<file path="src/rtl/opb_slave_pkg.sv">
// Shared definitions for the OPB slave blocks.
// Bus vectors are held MSB-at-[31]: vector bit 31 carries OPB bit 0, and
// byte-enable bit 3 carries OPB_BE[0], which covers the most significant byte.
package opb_slave_pkg;

  localparam int unsigned OpbAw  = 32;
  localparam int unsigned OpbDw  = 32;
  localparam int unsigned OpbBeW = OpbDw / 8;

  typedef enum logic [1:0] {
    StIdle = 2'd0,
    StAck  = 2'd1,
    StHold = 2'd2
  } opb_state_e;

  // Replace each byte lane of old_w whose enable is set with the lane from new_w.
  function automatic logic [OpbDw-1:0] be_merge(input logic [OpbDw-1:0]  old_w,
                                                input logic [OpbDw-1:0]  new_w,
                                                input logic [OpbBeW-1:0] be);
    logic [OpbDw-1:0] merged;
    merged = old_w;
    for (int i = 0; i < int'(OpbBeW); i++) begin
      if (be[i]) merged[8*i +: 8] = new_w[8*i +: 8];
    end
    return merged;
  endfunction

  // Maps between an OPB-indexed [0:31] view and a [31:0] view, for slaves that
  // keep vectors in OPB bit numbering.
  function automatic logic [OpbDw-1:0] bit_reverse(input logic [OpbDw-1:0] w);
    logic [OpbDw-1:0] r;
    for (int i = 0; i < int'(OpbDw); i++) begin
      r[i] = w[OpbDw-1-i];
    end
    return r;
  endfunction

endpackage

</file>
<file path="src/rtl/opb_register_ppc2simulink_if.sv">
// OPB slave-side bus bundle.
//   master modport: drives address/data/control, receives slave responses.
//   slave  modport: receives address/data/control, drives Sl_* responses.
// OPB_ABus/OPB_DBus/Sl_DBus: bit 31 = OPB bit 0 (MSB). OPB_BE: bit 3 = OPB_BE[0].
interface opb_register_ppc2simulink_if;
  import opb_slave_pkg::*;

  logic [OpbAw-1:0]  OPB_ABus;
  logic [OpbBeW-1:0] OPB_BE;
  logic [OpbDw-1:0]  OPB_DBus;
  logic              OPB_RNW;
  logic              OPB_select;
  logic              OPB_seqAddr;
  logic [OpbDw-1:0]  Sl_DBus;
  logic              Sl_errAck;
  logic              Sl_retry;
  logic              Sl_toutSup;
  logic              Sl_xferAck;

  modport master (
    output OPB_ABus, OPB_BE, OPB_DBus, OPB_RNW, OPB_select, OPB_seqAddr,
    input  Sl_DBus, Sl_errAck, Sl_retry, Sl_toutSup, Sl_xferAck
  );

  modport slave (
    input  OPB_ABus, OPB_BE, OPB_DBus, OPB_RNW, OPB_select, OPB_seqAddr,
    output Sl_DBus, Sl_errAck, Sl_retry, Sl_toutSup, Sl_xferAck
  );

endinterface

</file>
<file path="src/rtl/opb_slave_addr_decode.sv">
// Combinational OPB window decode: hit when select is high and the address lies
// in [C_BASEADDR, C_HIGHADDR] inclusive, compared as unsigned values.
//   i_addr   : OPB address
//   i_select : OPB_select
//   o_hit    : address hit qualified by select
module opb_slave_addr_decode #(
  parameter logic [31:0] C_BASEADDR = 32'h0101_3200,
  parameter logic [31:0] C_HIGHADDR = 32'h0101_32FF,
  parameter int unsigned C_AWIDTH   = 32
) (
  input  logic [C_AWIDTH-1:0] i_addr,
  input  logic                i_select,
  output logic                o_hit
);

  localparam logic [C_AWIDTH-1:0] Base = C_BASEADDR[C_AWIDTH-1:0];
  localparam logic [C_AWIDTH-1:0] High = C_HIGHADDR[C_AWIDTH-1:0];

  assign o_hit = i_select && (i_addr >= Base) && (i_addr <= High);

endmodule

</file>
<file path="src/rtl/opb_register_ppc2simulink.sv">
// OPB slave register written by the PowerPC and presented to fabric user logic.
// Readable over OPB. One transfer per select assertion: IDLE -> ACK -> HOLD.
//   OPB_Clk, OPB_Rst_n : clock, asynchronous active-low reset
//   opb                : OPB slave bundle (address/data/control in, Sl_* out)
//   user_data_out      : register contents ([31] = OPB_DBus bit 0)
//   user_data_valid    : one-cycle pulse in the ack cycle of a write with BE != 0
module opb_register_ppc2simulink
  import opb_slave_pkg::*;
#(
  parameter logic [31:0] C_BASEADDR    = 32'h0101_3200,
  parameter logic [31:0] C_HIGHADDR    = 32'h0101_32FF,
  parameter int unsigned C_OPB_AWIDTH  = 32,
  parameter int unsigned C_OPB_DWIDTH  = 32,
  parameter string       C_FAMILY      = "virtex5",
  parameter logic [31:0] C_RESET_VALUE = 32'h0000_0000
) (
  input  logic                          OPB_Clk,
  input  logic                          OPB_Rst_n,
  opb_register_ppc2simulink_if.slave    opb,
  output logic [31:0]                   user_data_out,
  output logic                          user_data_valid
);

  opb_state_e       r_state, w_state_next;
  logic [OpbDw-1:0] r_data, w_data_next;
  logic [OpbDw-1:0] r_dbus, w_dbus_next;
  logic             r_valid, w_valid_next;
  logic             w_hit;

  // Family and data-width parameters are informational; seqAddr is ignored.
  logic w_unused;
  assign w_unused = ^{opb.OPB_seqAddr, (C_FAMILY == "virtex5"), (C_OPB_DWIDTH == OpbDw)};

  opb_slave_addr_decode #(
    .C_BASEADDR (C_BASEADDR),
    .C_HIGHADDR (C_HIGHADDR),
    .C_AWIDTH   (C_OPB_AWIDTH)
  ) u_decode (
    .i_addr   (opb.OPB_ABus),
    .i_select (opb.OPB_select),
    .o_hit    (w_hit)
  );

  always_comb begin
    w_state_next = r_state;
    w_data_next  = r_data;
    w_dbus_next  = '0;     // read data is only non-zero for the ack cycle
    w_valid_next = 1'b0;
    unique case (r_state)
      StIdle: begin
        if (w_hit) begin
          w_state_next = StAck;
          if (opb.OPB_RNW) begin
            w_dbus_next = r_data;
          end else begin
            w_data_next  = be_merge(r_data, opb.OPB_DBus, opb.OPB_BE);
            w_valid_next = |opb.OPB_BE;
          end
        end
      end
      StAck: begin
        w_state_next = StHold;
      end
      StHold: begin
        // Wait for the master to release select so one assertion gives one ack.
        if (!opb.OPB_select) w_state_next = StIdle;
      end
      default: begin
        w_state_next = StIdle;
      end
    endcase
  end

  always_ff @(posedge OPB_Clk or negedge OPB_Rst_n) begin
    if (!OPB_Rst_n) begin
      r_state <= StIdle;
      r_data  <= C_RESET_VALUE;
      r_dbus  <= '0;
      r_valid <= 1'b0;
    end else begin
      r_state <= w_state_next;
      r_data  <= w_data_next;
      r_dbus  <= w_dbus_next;
      r_valid <= w_valid_next;
    end
  end

  assign opb.Sl_DBus    = r_dbus;
  assign opb.Sl_xferAck = (r_state == StAck);
  assign opb.Sl_errAck  = 1'b0;
  assign opb.Sl_retry   = 1'b0;
  assign opb.Sl_toutSup = 1'b0;

  assign user_data_out   = r_data;
  assign user_data_valid = r_valid;

endmodule

</file>
<file path="src/flat_wrapper.sv">
// flat-port wrapper written by rule: the top's interface ports become plain ports
module opb_register_ppc2simulink_flat import opb_slave_pkg::*;
#(
  parameter logic [31:0] C_BASEADDR    = 32'h0101_3200,
  parameter logic [31:0] C_HIGHADDR    = 32'h0101_32FF,
  parameter int unsigned C_OPB_AWIDTH  = 32,
  parameter int unsigned C_OPB_DWIDTH  = 32,
  parameter string       C_FAMILY      = "       ",
  parameter logic [31:0] C_RESET_VALUE = 32'h0000_0000
)
  (OPB_Clk, OPB_Rst_n, user_data_out, user_data_valid, opb_OPB_ABus, opb_OPB_BE, opb_OPB_DBus, opb_OPB_RNW, opb_OPB_select, opb_OPB_seqAddr, opb_Sl_DBus, opb_Sl_errAck, opb_Sl_retry, opb_Sl_toutSup, opb_Sl_xferAck);
  opb_register_ppc2simulink_if opb_i ();
  input  logic OPB_Clk;
  input  logic OPB_Rst_n;
  output logic [31:0] user_data_out;
  output logic user_data_valid;
  input wire logic [$bits(opb_i.OPB_ABus)-1:0] opb_OPB_ABus;
  input wire logic [$bits(opb_i.OPB_BE)-1:0] opb_OPB_BE;
  input wire logic [$bits(opb_i.OPB_DBus)-1:0] opb_OPB_DBus;
  input wire logic [$bits(opb_i.OPB_RNW)-1:0] opb_OPB_RNW;
  input wire logic [$bits(opb_i.OPB_select)-1:0] opb_OPB_select;
  input wire logic [$bits(opb_i.OPB_seqAddr)-1:0] opb_OPB_seqAddr;
  output wire logic [$bits(opb_i.Sl_DBus)-1:0] opb_Sl_DBus;
  output wire logic [$bits(opb_i.Sl_errAck)-1:0] opb_Sl_errAck;
  output wire logic [$bits(opb_i.Sl_retry)-1:0] opb_Sl_retry;
  output wire logic [$bits(opb_i.Sl_toutSup)-1:0] opb_Sl_toutSup;
  output wire logic [$bits(opb_i.Sl_xferAck)-1:0] opb_Sl_xferAck;
  assign opb_i.OPB_ABus = opb_OPB_ABus;
  assign opb_i.OPB_BE = opb_OPB_BE;
  assign opb_i.OPB_DBus = opb_OPB_DBus;
  assign opb_i.OPB_RNW = opb_OPB_RNW;
  assign opb_i.OPB_select = opb_OPB_select;
  assign opb_i.OPB_seqAddr = opb_OPB_seqAddr;
  assign opb_Sl_DBus = opb_i.Sl_DBus;
  assign opb_Sl_errAck = opb_i.Sl_errAck;
  assign opb_Sl_retry = opb_i.Sl_retry;
  assign opb_Sl_toutSup = opb_i.Sl_toutSup;
  assign opb_Sl_xferAck = opb_i.Sl_xferAck;
  opb_register_ppc2simulink #(.C_BASEADDR(C_BASEADDR), .C_HIGHADDR(C_HIGHADDR), .C_OPB_AWIDTH(C_OPB_AWIDTH), .C_OPB_DWIDTH(C_OPB_DWIDTH), .C_FAMILY(C_FAMILY), .C_RESET_VALUE(C_RESET_VALUE)) u_core (.OPB_Clk(OPB_Clk), .OPB_Rst_n(OPB_Rst_n), .opb(opb_i), .user_data_out(user_data_out), .user_data_valid(user_data_valid));
endmodule
</file>
<file path="config.mk">
export PLATFORM = asap7
export DESIGN_NAME = opb_register_ppc2simulink_flat
export DESIGN_NICKNAME = d
export VERILOG_FILES = /design/src/rtl/opb_slave_pkg.sv /design/src/rtl/opb_register_ppc2simulink_if.sv /design/src/rtl/opb_slave_addr_decode.sv /design/src/rtl/opb_register_ppc2simulink.sv /design/src/flat_wrapper.sv
export SDC_FILE = /design/constraint.sdc
export NUM_CORES = 1
export LEC_CHECK = 0
export ABC_CLOCK_PERIOD_IN_PS = 203
export BUFFER_PORTS_ARGS = -buffer_cell BUFx4_ASAP7_75t_R
export CORE_ASPECT_RATIO = 0.5
export CORE_MARGIN = 2
export CORE_UTILIZATION = 40
export CORNER = BC
export DETAILED_ROUTE_END_ITERATION = 12
export PLACE_DENSITY_LB_ADDON = 0.3
export SLEW_MARGIN = 20
export SYNTH_ARGS = -nofsm -noshare
export SYNTH_HDL_FRONTEND = slang
export SYNTH_SLANG_ARGS = --single-unit
</file>
<file path="constraint.sdc">
# times in ps, capacitances in fF
create_clock -name OPB_Clk -period 203 [get_ports OPB_Clk]
set_input_delay 40.6 -clock OPB_Clk [delete_from_list [all_inputs] [get_ports OPB_Clk]]
set_output_delay 40.6 -clock OPB_Clk [all_outputs]
set_load 1 [all_outputs]
</file>
Word level (Yosys, flattened, before mapping)
Index checks and enable logic that the tools add are counted.
Widths: inputs -> output; s select.

word-level totals
  register bits after elaboration = 67
  input port bits = 73
  output and inout port bits = 69
  word-level logic and storage cells = 32

cells by class
  order comparisons = 2
  equal/unequal tests = 4
  multiplexer cells = 9
  bitwise logic cells = 1
  reduce and logical (&&, ||, !) cells = 9

operator list
  kind                  count
  $mux 32               3
  $ge 32x25->1 const B  1
  $le 32x25->1 const B  1
  $reduce_and 4->1      4
  $pmux 2 s3            1
  $mux 2                2
  $ne 2x2->1 const B    2
  $reduce_or 4->1       1
  $mux 1                3
  $eq 2x1->1 const B    1
  $eq 2x2->1 const B    1
  $logic_and 1x1->1     2
  $logic_not 2->1       1
  $reduce_and 2->1      1
  $not 1->1             1

Depth between registers and ports, before layout
Gate-level depths: netlist of run 1.

  word-level depth = 5
  mapped depth = 7
  mapped depth without buffers = 5

Cells and area by module
A second synthesis of run 1 with hierarchy kept.

second synthesis, totals
  cell total of the unflattened synthesis = 291
  area, all modules = 43.609 um^2

by module, submodules not included
  module                     times used  cells an instance  area an instance (um^2)  sequential area each (um^2)
  opb_register_ppc2simulink  1           278                42.399                   25.398
  opb_slave_addr_decode      1           13                 1.210                    0.000

Least setup slack after synthesis of run 1
Ideal clock, no wire load.

  kind = input port to flip-flop
  start = input port opb_OPB_ABus[11]
  end = register u_core.r_dbus[16] (netlist: u_core.opb.Sl_DBus[16])
  setup time = 14.9 ps
  arrival = 186.3 ps
  required time = 188.1 ps
  slack = 1.8 ps
  stages = 7
  buffers on the path = 2
  path through = OR4x1 > OR4x1 > OR2x2 > OR3x1 > BUFx3 > BUFx12f > NOR2x2

between the ends
  longest elaborated chain between the ends = 5
  elaborated cells between the ends (all ways) = 6
  classes of those cells = order compare: 2; mux: 2; reduce/logical: 2

ends and longest elaborated chain
  item                        RTL line                         RTL
  start: declaration          flat_wrapper.sv:17               input wire logic [$bits(opb_i.OPB_ABus)-1:0] opb_OPB_ABus;
  $ge 32x25->1                opb_slave_addr_decode.sv:19      assign o_hit = i_select && (i_addr >= Base) && (i_addr <= High);
  $logic_and 1x1->1           opb_slave_addr_decode.sv:19
  $logic_and 1x1->1 (*)       opb_slave_addr_decode.sv:19
  $mux 32 (*)                 opb_register_ppc2simulink.sv:51  if (w_hit) begin
  $mux 32 (*)                 opb_register_ppc2simulink.sv:49  unique case (r_state)
  via u_core.w_dbus_next[16]  opb_register_ppc2simulink.sv:26  logic [OpbDw-1:0] r_dbus, w_dbus_next;
  end signal: assignment      opb_register_ppc2simulink.sv:83  r_dbus <= w_dbus_next;
  end: declaration            opb_register_ppc2simulink.sv:26

Mark *: on every way through the listed nets, which the timed path passes. The rest lies on a longest branch.
A chain may end at the register's enable or synchronous reset.

Final worst setup path of run 1
  start = register u_core.r_state[0]
  end = register u_core.r_dbus[19] (netlist: u_core.opb.Sl_DBus[19])

between the ends
  longest elaborated chain between the ends = 2

ends and longest elaborated chain
  item                        RTL line                         RTL
  start: declaration          opb_register_ppc2simulink.sv:24  opb_state_e r_state, w_state_next;
  start signal: assignment    opb_register_ppc2simulink.sv:76  r_state <= StIdle;
  start signal: assignment    opb_register_ppc2simulink.sv:81  r_state <= w_state_next;
  $logic_not 2->1             opb_register_ppc2simulink.sv:49
  $mux 32                     opb_register_ppc2simulink.sv:49
  via u_core.w_dbus_next[19]  opb_register_ppc2simulink.sv:26

The timed path passes the listed nets, and every way through them passes these cells.

==> key figures, run 1 <==
Run status
  – Status: completed

Setup path
  – Critical Path End Type: register
  – Critical R2R Launch: u_core.r_state[0]$_DFFE_PN0P_
  – Critical-path maximum fanout: 5
  – CP cell instances: NAND2x1, OR4x1, OR2x2, OR3x2, BUFx3, NOR2x2
  – Startpoint Class: register
  – Critical path class: register to register
  – Delay of the slowest critical-path stage: 48 ps
  – Reg-to-reg endpoint: u_core.opb.Sl_DBus[19]$_DFF_PN0_
  – Depth of the most critical reg-to-reg path: 6
  – Reg2Reg Setup Slack: 5 ps
  – Critical Path AT: 230 ps
  – CP Data Required Time: 235 ps
  – Worst path slowest cell: DFFASRHQNx1

Clocking
  – Max clock buf depth: 2
  – Clk pin slew, worst setup/hold paths: 18 ps
  – Clk root buf: BUFx4
  – Post-CTS resize count: 0
  – Skew-Pair Late Insertion Delay: 46 ps
  – CTS tree: built
  – Sink Count: 67
  – Cts bufs inserted: 9
  – # hold bufs at CTS: 0
  – H-Tree Depth: 3
  – Setup bufs post-CTS: 0

Drt
  – Final WL: 1.12 mm
  – DR pass1 iterations: 3
  – DR vias: 3341
  – DR vias/cell: 6.00
  – WL/cell: 2.01 um
  – DR iter-0 viols: 108
  – DRT antenna net count: 0
  – # DRC: 0

Power
  – Sequential power share: 0.399
  – Switching share of power: 0.332
  – Maximum VDD drop: 3.78 mV
  – Pwr/cell area: 10800 mW/mm^2
  – Overall Power: 695 uW
  – Leakage: 33.7 nW
  – Logic pwr share: 0.117
  – Clk pwr share: 0.484
  – Switching Power: 231 uW
  – Pint: 464 uW

Synthesis
  – Synth Register Bits: 67
  – Cells taking the most area after synthesis: DFFASRHQNx1 57%, NOR2x2 9.8%, AND5x1 8.4%, INVx1 7.8%, AO21x1 5.3%
  – Synth Instances: 290
  – Cell taking the most area after synthesis: DFFASRHQNx1
  – Netlist cell types: 19
  – Synthesized cell area: 44.7 sq um
  – Share of the synthesized area in the top cell type: 0.569
  – Mean area per synthesized cell: 0.154 sq um
  – Post-synthesis sequential area ratio: 0.569
  – YS warnings: 1

Timing
  – Max-slew violation count: 0
  – Endpoints failing hold: 0
  – RSZ-0062 raised after global routing: false
  – Fin crit share: 0.973
  – Final setup fails: 0
  – Final setup TNS: 0 ps
  – Max-slew headroom: 0.508
  – Slew @ Worst Pin: 157 ps
  – Fmax: 5060 MHz
  – Final Critical Period: 198 ps
  – Worst Skew: 2.39 ps

Min path
  – Worst hold path type: primary input to async pin

Floorplanning
  – DIE HEIGHT: 11.5 um
  – Ports: 142
  – Die area: 217 sq um
  – Chip Width: 18.9 um
  – Core box area: 108 sq um
  – Row Count: 27
  – Initial Utilization: 0.413

Place
  – Number of port buffers: 129
  – Placed Area: 62.5 sq um
  – Post-DP HPWL: 891 um
  – Routability cong.: 0.552

GRT
  – Vias in the first global route: 3085
  – Total grt overflow: 0
  – Largest net degree at the start of global routing: 68
  – Tot GR Track Use: 0.0623
  – First-pass GRT wire length: 1.70 mm

Final layout
  – Layout area overhead: 43.6%
  – Share of layout cells above drive strength 1: 0.400
  – Nets: 571
  – Commonest non-fill, non-tap cells in the layout: 138 x BUFx4, 80 x INVx1, 67 x DFFASRHQNx1, 67 x TIEHIx1, 32 x AND5x1
  – # diodes: 0
  – Final non-filler cell area: 64.2 sq um
  – Commonest non-fill, non-tap cell in the layout: BUFx4

Run
  – Max-cap violation count: 0
[cells by family (layout without fill, tap and decap cells)]
group                  Yosys count  count (layout)  share of synthesized area
and+or+nand+nor                 88              88                      0.238
DFF                             67              67                      0.569
AOI/OAI and AO/OA               32              32                     0.0659
buffers and inverters          101             246                      0.126
other                            2              70                    0.00196
[through the flow]
step,setup WS (ps),instances,hold WS [ps],util
finish,5.46,557,5.70,0.593
global route,1.29,557,3.38,0.593
CTS,4.22,556,15.9,0.592
detailed placement,-19.6,540,41.6,0.577
global placement,-18.9,540,41.0,0.577
floorplan,1.78,358,23.7,-
[final cells by class]
type                    count  area (sq um)
well taps                  54          1.57
inverters                  80          3.50
repair buffers            150          15.5
clock buffers              10          1.09
multi-input cells         120          13.6
fillers                   639          44.1
flip-flops and latches     67          25.4
tie cells                  70          3.06
clock inverters             6         0.481
[worst max-delay path by stage]
stage / cells after the start / start / to
2_1_floorplan: 7 / opb_OPB_ABus[11] / u_core.opb.Sl_DBus[16]$_DFF_PN0_
3_3_place_gp: 7 / opb_OPB_ABus[17] / u_core.opb.Sl_DBus[17]$_DFF_PN0_
3_5_place_dp: 7 / opb_OPB_ABus[11] / u_core.opb.Sl_DBus[16]$_DFF_PN0_
4_1_cts: 6 / u_core.r_state[1]$_DFFE_PN0P_ / u_core.opb.Sl_DBus[19]$_DFF_PN0_
5_1_grt: 6 / u_core.r_state[1]$_DFFE_PN0P_ / u_core.opb.Sl_DBus[20]$_DFF_PN0_
6_report: 6 / u_core.r_state[0]$_DFFE_PN0P_ / u_core.opb.Sl_DBus[19]$_DFF_PN0_
[routing by layer]
metal,GRT usage,wire length (um)
M2,0.115,372
M3,0.116,502
M4,0.0357,116
M5,0.0419,126
M6,0,0
M7,0,0
[registers in the layout, indices dropped and copies added, names as in the netlist]
name / flops
u_core.opb.Sl_DBus: 32
u_core.r_state: 2
u_core.user_data_out: 32
u_core.user_data_valid: 1
[synth_stat cells, drive strengths merged]
master     instances
TIEHI              1
NOR3               1
NAND2              2
BUF               21
AO21              27
AND3               1
DFFASRHQN         67
OR3                3
INV               80
OR4               11
OR2                2
AND5              32
AND2               2
AOI21              5
TIELO              1
NOR2              34
[power by group through the flow]
stage / sequential, mW / clock (mW) / combinational, mW
after CTS: 0.278 / 0.341 / 0.0808
after global placement: 0.286 / 0 / 0.0802
final: 0.278 / 0.336 / 0.0812
after floorplan: 0.286 / 0 / 0.0262
after global routing: 0.277 / 0.358 / 0.0853
after detailed placement: 0.286 / 0 / 0.0807
[critical path: cells and delay by family (launching register included)]
family                 cells  cell delay (ps)
DFF                        1               48
and+or+nand+nor            5              106
buffers and inverters      1               27
Note: power is estimated with default switching activity, not from simulation.
==> run 2: changes to the inputs <==
- CORE_ASPECT_RATIO: 0.5 -> not set
==> key figures, run 2 (same netlist as run 1, synthesis figures left out) <==
Drt
  – DR pass1 iterations: 2 (-1)
  – DR iter-0 viols: 79 (-27%)
  – WL/cell: 1.97 um (-1.7%)
  – DR vias: 3319 (-0.66%)
  – # DRC: 0 (unchanged)
  – DR vias/cell: 5.79 (-3.4%)
  – Final WL: 1.13 mm (+1.2%)
  – DRT antenna net count: 0 (unchanged)

Setup path
  – Startpoint Class: register
  – Critical path class: register to register
  – Critical Path End Type: register
  – CP Launch Point: u_core.r_state[0]$_DFFE_PN0P_
  – Delay of the slowest critical-path stage: 49 ps (+2 ps)
  – Critical R2R Launch: u_core.r_state[0]$_DFFE_PN0P_
  – Worst path slowest cell: DFFASRHQNx1
  – Critical Path AT: 230 ps (about the same)
  – Critical-path maximum fanout: 11 (+6)
  – CP Data Required Time: 234 ps (about the same)
  – CP cell instances: NAND2x1, OR4x1, OR2x2, OR3x2, BUFx6f, NOR2x2

Timing
  – Setup ws final: 3.86 ps (-1.60 ps)
  – WHS: 12.3 ps (+6.61 ps)
  – Final Critical Period: 199 ps (+1.60 ps)
  – Endpoints failing hold: 0 (unchanged)
  – Fin crit share: 0.981 (+0.00787)
  – RSZ-0062 raised after global routing: true
  – Worst Skew: 3.50 ps (+1.11 ps)
  – Max-slew headroom: 0.580 (+0.0717)
  – Slew @ Worst Pin: 134 ps (-23.0 ps)
  – Fmax: 5020 MHz (-0.80%)
  – Final setup fails: 0 (unchanged)
  – Max-slew violation count: 0 (unchanged)

Power
  – Overall Power: 717 uW (+3.2%)
  – Maximum VDD drop: 5.65 mV (+50%)
  – Pwr/cell area: 11100 mW/mm^2 (+2.7%)
  – Leakage: 33.2 nW (-1.5%)

Run status
  – Status: completed

Floorplanning
  – Chip Width: 14.6 um (-23%)
  – Row Count: 38 (+41%)
  – Initial Utilization: 0.415 (+0.00297)
  – DIE HEIGHT: 14.6 um (+27%)
  – Core box area: 107 sq um (-0.71%)
  – Ports: 142 (unchanged)
  – Die area: 212 sq um (-2.4%)

Final layout
  – Commonest non-fill, non-tap cells in the layout: 129 x BUFx4, 80 x INVx1, 67 x DFFASRHQNx1, 67 x TIEHIx1, 32 x AND5x1
  – Commonest non-fill, non-tap cell in the layout: BUFx4
  – Share of layout cells above drive strength 1: 0.398 (-0.00121)
  – Nets: 566 (-0.88%)
  – # diodes: 0 (unchanged)
  – Layout area overhead: 44.3%

GRT
  – Total grt overflow: 0 (unchanged)
  – Tot GR Track Use: 0.0647 (+0.00238)
  – First-pass GRT wire length: 1.72 mm (+1.4%)
  – Largest net degree at the start of global routing: 68 (unchanged)
  – Vias in the first global route: 3172 (+2.8%)

Clocking
  – Clk root buf: BUFx2
  – # hold bufs at CTS: 0 (unchanged)
  – Clk pin slew, worst setup/hold paths: 23 ps (+6 ps)
  – Cts bufs inserted: 9 (unchanged)
  – CTS tree: built
  – Skew-Pair Late Insertion Delay: 45 ps (about the same)
  – Sink Count: 67 (unchanged)
  – Max clock buf depth: 2 (unchanged)
  – H-Tree Depth: 3 (unchanged)

Min path
  – Worst hold path type: primary input to async pin

Place
  – Post-DP HPWL: 905 um (+1.6%)
  – Routability cong.: 0.559 (+1.3%)
  – Number of port buffers: 129 (unchanged)
  – Place WS: -20.0 ps (-0.412 ps)

Run
  – Max-cap violation count: 0 (unchanged)
## run 2: changes by cell type in the layout (fill, tap and decap cells not counted)
cell	before	now
BUFx4	138	129
BUFx12	0	3
OR4x1	11	8
INVx3	4	0
BUFx3	13	9
INVx5	1	0
INVx4	1	0
OR4x2	0	3
BUFx6f	8	7
BUFx2	0	11
## run 2: stage by stage
step / setup TNS, ps / area [sq um] / instances / util
floorplan: 0 / 47.6 / 358 / -
global placement: -1001 / 62.7 / 558 / 0.584
detailed placement: -1021 / 62.7 / 558 / 0.584
CTS: 0 / 64.4 / 573 / 0.599
global route: -1.17 / 64.4 / 573 / 0.600
finish: 0 / 64.4 / 573 / 0.600
## run 2: routing by layer
layer  GRT usage  routed length (um)
M5        0.0268                  72
M4        0.0567                 194
M7             0                   0
M6             0                   0
M2         0.123                 378
M3         0.116                 485
## run 2: path summary, 6_finish.rpt
path / to / depth (start not counted) / slack [ps]
setup / recovery: u_core.opb.Sl_DBus[4]$_DFF_PN0_ / 6 / 4
hold / removal: u_core.opb.Sl_DBus[0]$_DFF_PN0_ / 1 / 12
setup reg to reg: u_core.opb.Sl_DBus[4]$_DFF_PN0_ / 6 / 4
hold reg to reg: u_core.opb.Sl_DBus[5]$_DFF_PN0_ / 1 / 39
max in group asynchronous: u_core.opb.Sl_DBus[22]$_DFF_PN0_ / 1 / 154
min in group OPB_Clk: u_core.user_data_out[17]$_DFFE_PN0P_ / 3 / 24
## run 2: power breakdown
part | total [mW] | switching, mW | internal, mW
clock network | 0.360 | 0.168 | 0.192
logic | 0.0803 | 0.0392 | 0.0411
registers | 0.276 | 0.000000152 | 0.276
## run 2: cell type report
| type | instances | area, sq um |
|---|---|---|
| fill | 593 | 43.0 |
| tap | 76 | 2.22 |
| multi-input combinational | 120 | 13.6 |
| inverter | 80 | 3.50 |
| sequential | 67 | 25.4 |
| tie | 70 | 3.06 |
| clock buffer | 15 | 1.68 |
| timing repair buffer | 145 | 15.0 |
## run 2: worst max-delay path: cells and delay by family, from the launching register on
| family | cells | cell delay [ps] |
|---|---|---|
| buf+inv | 1 | 22 |
| flops | 1 | 49 |
| simple gates | 5 | 105 |
## run 2: timing repair
action | 4_1_cts | 5_1_grt
setup endpoints to repair | 0 | 10
setup buffers | 0 | 0
gates resized for setup | 0 | 3
==> run 3: changes to the inputs <==
- ABC_AREA: not set -> 1
- SYNTH_HIERARCHICAL: not set -> 1
- SYNTH_MINIMUM_KEEP_SIZE: not set -> 0
==> key figures, run 3 <==
Run status
  – Status: completed

Floorplanning
  – Die area: 225 sq um (+6.2%)
  – Row Count: 40 (+5.3%)
  – DIE HEIGHT: 15.0 um (+3.1%)
  – Core box area: 118 sq um (+9.6%)
  – Initial Utilization: 0.412 (-0.00361)
  – Chip Width: 15.0 um (+3.1%)
  – Ports: 142 (unchanged)

Clocking
  – Skew-Pair Late Insertion Delay: 46 ps (about the same)
  – CTS tree: built
  – H-Tree Depth: 3 (unchanged)
  – Clk pin slew, worst setup/hold paths: 17 ps (-6 ps)
  – Post-CTS resize count: 0 (unchanged)
  – Clk root buf: BUFx4
  – Cts bufs inserted: 9 (unchanged)
  – Setup bufs post-CTS: 0 (unchanged)
  – Sink Count: 67 (unchanged)
  – # hold bufs at CTS: 0 (unchanged)
  – Max clock buf depth: 2 (unchanged)

Power
  – Overall Power: 812 uW (+13%)
  – Sequential power share: 0.328 (-0.057)
  – Maximum VDD drop: 5.46 mV (-3.4%)
  – Clk pwr share: 0.556 (+0.053)
  – Leakage: 35.5 nW (+7.1%)
  – Pwr/cell area: 11800 mW/mm^2 (+5.9%)
  – Switching Power: 230 uW (+11%)
  – Logic pwr share: 0.116 (+0.004)
  – Pint: 582 uW (+14%)
  – Switching share of power: 0.284 (-0.00567)

Synthesis
  – Top FF cell, synth: DFFASRHQNx1
  – Share of the synthesized area in the top cell type: 0.523 (-0.0453)
  – Cell taking the most area after synthesis: DFFASRHQNx1
  – Synth Register Bits: 67 (unchanged)
  – Post-synthesis sequential area ratio: 0.523 (-0.0453)
  – Synth Instances: 323 (+11%)
  – Mean area per synthesized cell: 0.150 sq um (-2.5%)
  – Netlist cell types: 20 (+1)
  – Synthesized cell area: 48.5 sq um (+8.6%)
  – Cells taking the most area after synthesis: DFFASRHQNx1 52%, NAND3x1 11%, NOR2x1 7.9%, OAI21x1 7.7%, NAND2x1 7.0%
  – Fraction of registers with async set/reset: 1.00 (unchanged)
  – YS warnings: 34 (+33)
  – Most numerous cell in the Yosys netlist: INVx1
  – Synth cell count leaders: 77 x INVx1, 67 x DFFASRHQNx1, 44 x NOR2x1

Timing
  – Endpoints failing hold: 0 (unchanged)
  – Fmax: 5480 MHz (+9.1%)
  – Max-slew violation count: 0 (unchanged)
  – Final Critical Period: 183 ps (-16.6 ps)
  – Slew @ Worst Pin: 140 ps (+5.84 ps)
  – Max-slew headroom: 0.562 (-0.0183)
  – Fin crit share: 0.899 (-0.0819)
  – RSZ-0062 raised after global routing: false
  – Final setup fails: 0 (unchanged)
  – Worst Skew: 2.74 ps (-0.758 ps)

Drt
  – Final WL: 1.10 mm (-2.9%)
  – Wire length on M2: 372 um (-1.6%)
  – DR vias/cell: 5.40 (-6.8%)
  – DRT antenna net count: 0 (unchanged)
  – # DRC: 0 (unchanged)
  – WL/cell: 1.80 um (-9.0%)
  – DR vias: 3300 (-0.57%)
  – M3 wire len: 498 um (+2.7%)
  – DR iter-0 viols: 59 (-25%)
  – M4 routed WL: 136 um (-30%)
  – DR pass1 iterations: 2 (unchanged)

Final layout
  – Commonest non-fill, non-tap cell in the layout: BUFx4
  – Final cell count without fillers: 611 (+6.6%)
  – Multi-input logic area: 17.8 sq um (+31%)
  – Sequential Area: 25.4 sq um (unchanged)
  – Share of layout cells above drive strength 1: 0.311 (-0.0877)
  – Filler cell count: 647 (+9.1%)
  – Final core utilization: 0.585 (-0.0147)
  – # diodes: 0 (unchanged)
  – Layout area overhead: 42.0%
  – Nets: 599 (+5.8%)
  – Commonest non-fill, non-tap cells in the layout: 138 x BUFx4, 77 x INVx1, 67 x DFFASRHQNx1, 67 x TIEHIx1, 44 x NOR2x1

Place
  – Post-placement cell count: 595 (+6.6%)
  – Post-DP HPWL: 877 um (-3.1%)
  – Routability cong.: 0.544 (-2.8%)
  – Number of port buffers: 129 (unchanged)

Run
  – Max-cap violation count: 0 (unchanged)

Setup path
  – CP Data Required Time: 162 ps (-72 ps)
  – Critical-path maximum fanout: 2 (-9)
  – Critical Path End Type: output port
  – Critical Path AT: 142 ps (-88 ps)
  – Critical path class: register to output port
  – Startpoint Class: register

GRT
  – Largest net degree at the start of global routing: 68 (unchanged)
  – First-pass GRT wire length: 1.73 mm (+0.12%)
  – Tot GR Track Use: 0.0602 (-0.00444)
  – Vias in the first global route: 3267 (+3.0%)
  – Total grt overflow: 0 (unchanged)

Min path
  – Worst hold path type: primary input to async pin
-- run 3: power groups by stage --
stage | Sequential [mW] | Clock (mW) | Combinational (mW)
2_1_floorplan | 0.274 | 0 | 0.0370
3_3_place_gp | 0.274 | 0 | 0.0938
3_5_place_dp | 0.274 | 0 | 0.0946
4_1_cts | 0.266 | 0.459 | 0.0948
5_1_grt | 0.265 | 0.477 | 0.0995
6_report | 0.266 | 0.452 | 0.0945
-- run 3: path summary, 6_finish.rpt --
kind	slack (ps)	start	endpoint	depth (start not counted)
min reg2reg	37	u_core/user_data_out[11]$_DFFE_PN0P_	u_core/opb.Sl_DBus[11]$_DFF_PN0_	1
min	8	OPB_Rst_n	u_core/opb.Sl_DBus[9]$_DFF_PN0_	1
max in group asynchronous	155	OPB_Rst_n	u_core/user_data_out[31]$_DFFE_PN0P_	1
min in group OPB_Clk	15	opb_OPB_DBus[2]	u_core/user_data_out[2]$_DFFE_PN0P_	3
max	20	u_core/r_state[1]$_DFFE_PN0P_	opb_Sl_xferAck	3
max reg2reg	43	u_core/r_state[0]$_DFFE_PN0P_	u_core/opb.Sl_DBus[19]$_DFF_PN0_	6
-- run 3: worst max-delay path, stage by stage, from the launching register on --
cell and delay (ps):
DFFASRHQNx1 50, INVx1 14, NOR2x1 10, BUFx4 21
-- run 3: cell type report --
class / instances / area share
Multi-Input combinational cell: 160 / 0.259
Tap cell: 80 / 0.0339
Inverter: 78 / 0.0497
Timing Repair Buffer: 140 / 0.212
Sequential cell: 67 / 0.369
Tie cell: 70 / 0.0444
Clock inverter: 1 / 0.00148
Clock buffer: 15 / 0.0311
-- run 3: logic make-up (layout without fill, tap and decap cells) --
| kind of cell | count (synthesis) | after routing | share of synthesized area |
|---|---|---|---|
| AOI/OAI and AO/OA | 33 | 33 | 0.0787 |
| buffers and inverters | 94 | 234 | 0.107 |
| DFF | 67 | 67 | 0.523 |
| and+or+nand+nor | 127 | 127 | 0.289 |
| other | 2 | 70 | 0.00180 |
-- run 3: per-layer routing --
metal,vias to the layer above,GRT usage
M1,1282,-
M2,1742,0.112
M3,199,0.114
M4,75,0.0395
M5,2,0.0337
M6,0,0
M7,-,0
-- run 3: metrics by stage --
stage          instance area (sq um)  TNS [ps]  setup slack [ps]  hold slack, ps
2_1_floorplan                   51.5         0              15.1            23.7
3_3_place_gp                    66.7     -65.5             -5.89            39.1
3_5_place_dp                    66.7      -140             -5.97            39.5
4_1_cts                         68.9         0              18.1            13.3
5_1_grt                         68.9         0              13.6            9.96
6_report                        68.9         0              20.5            8.33
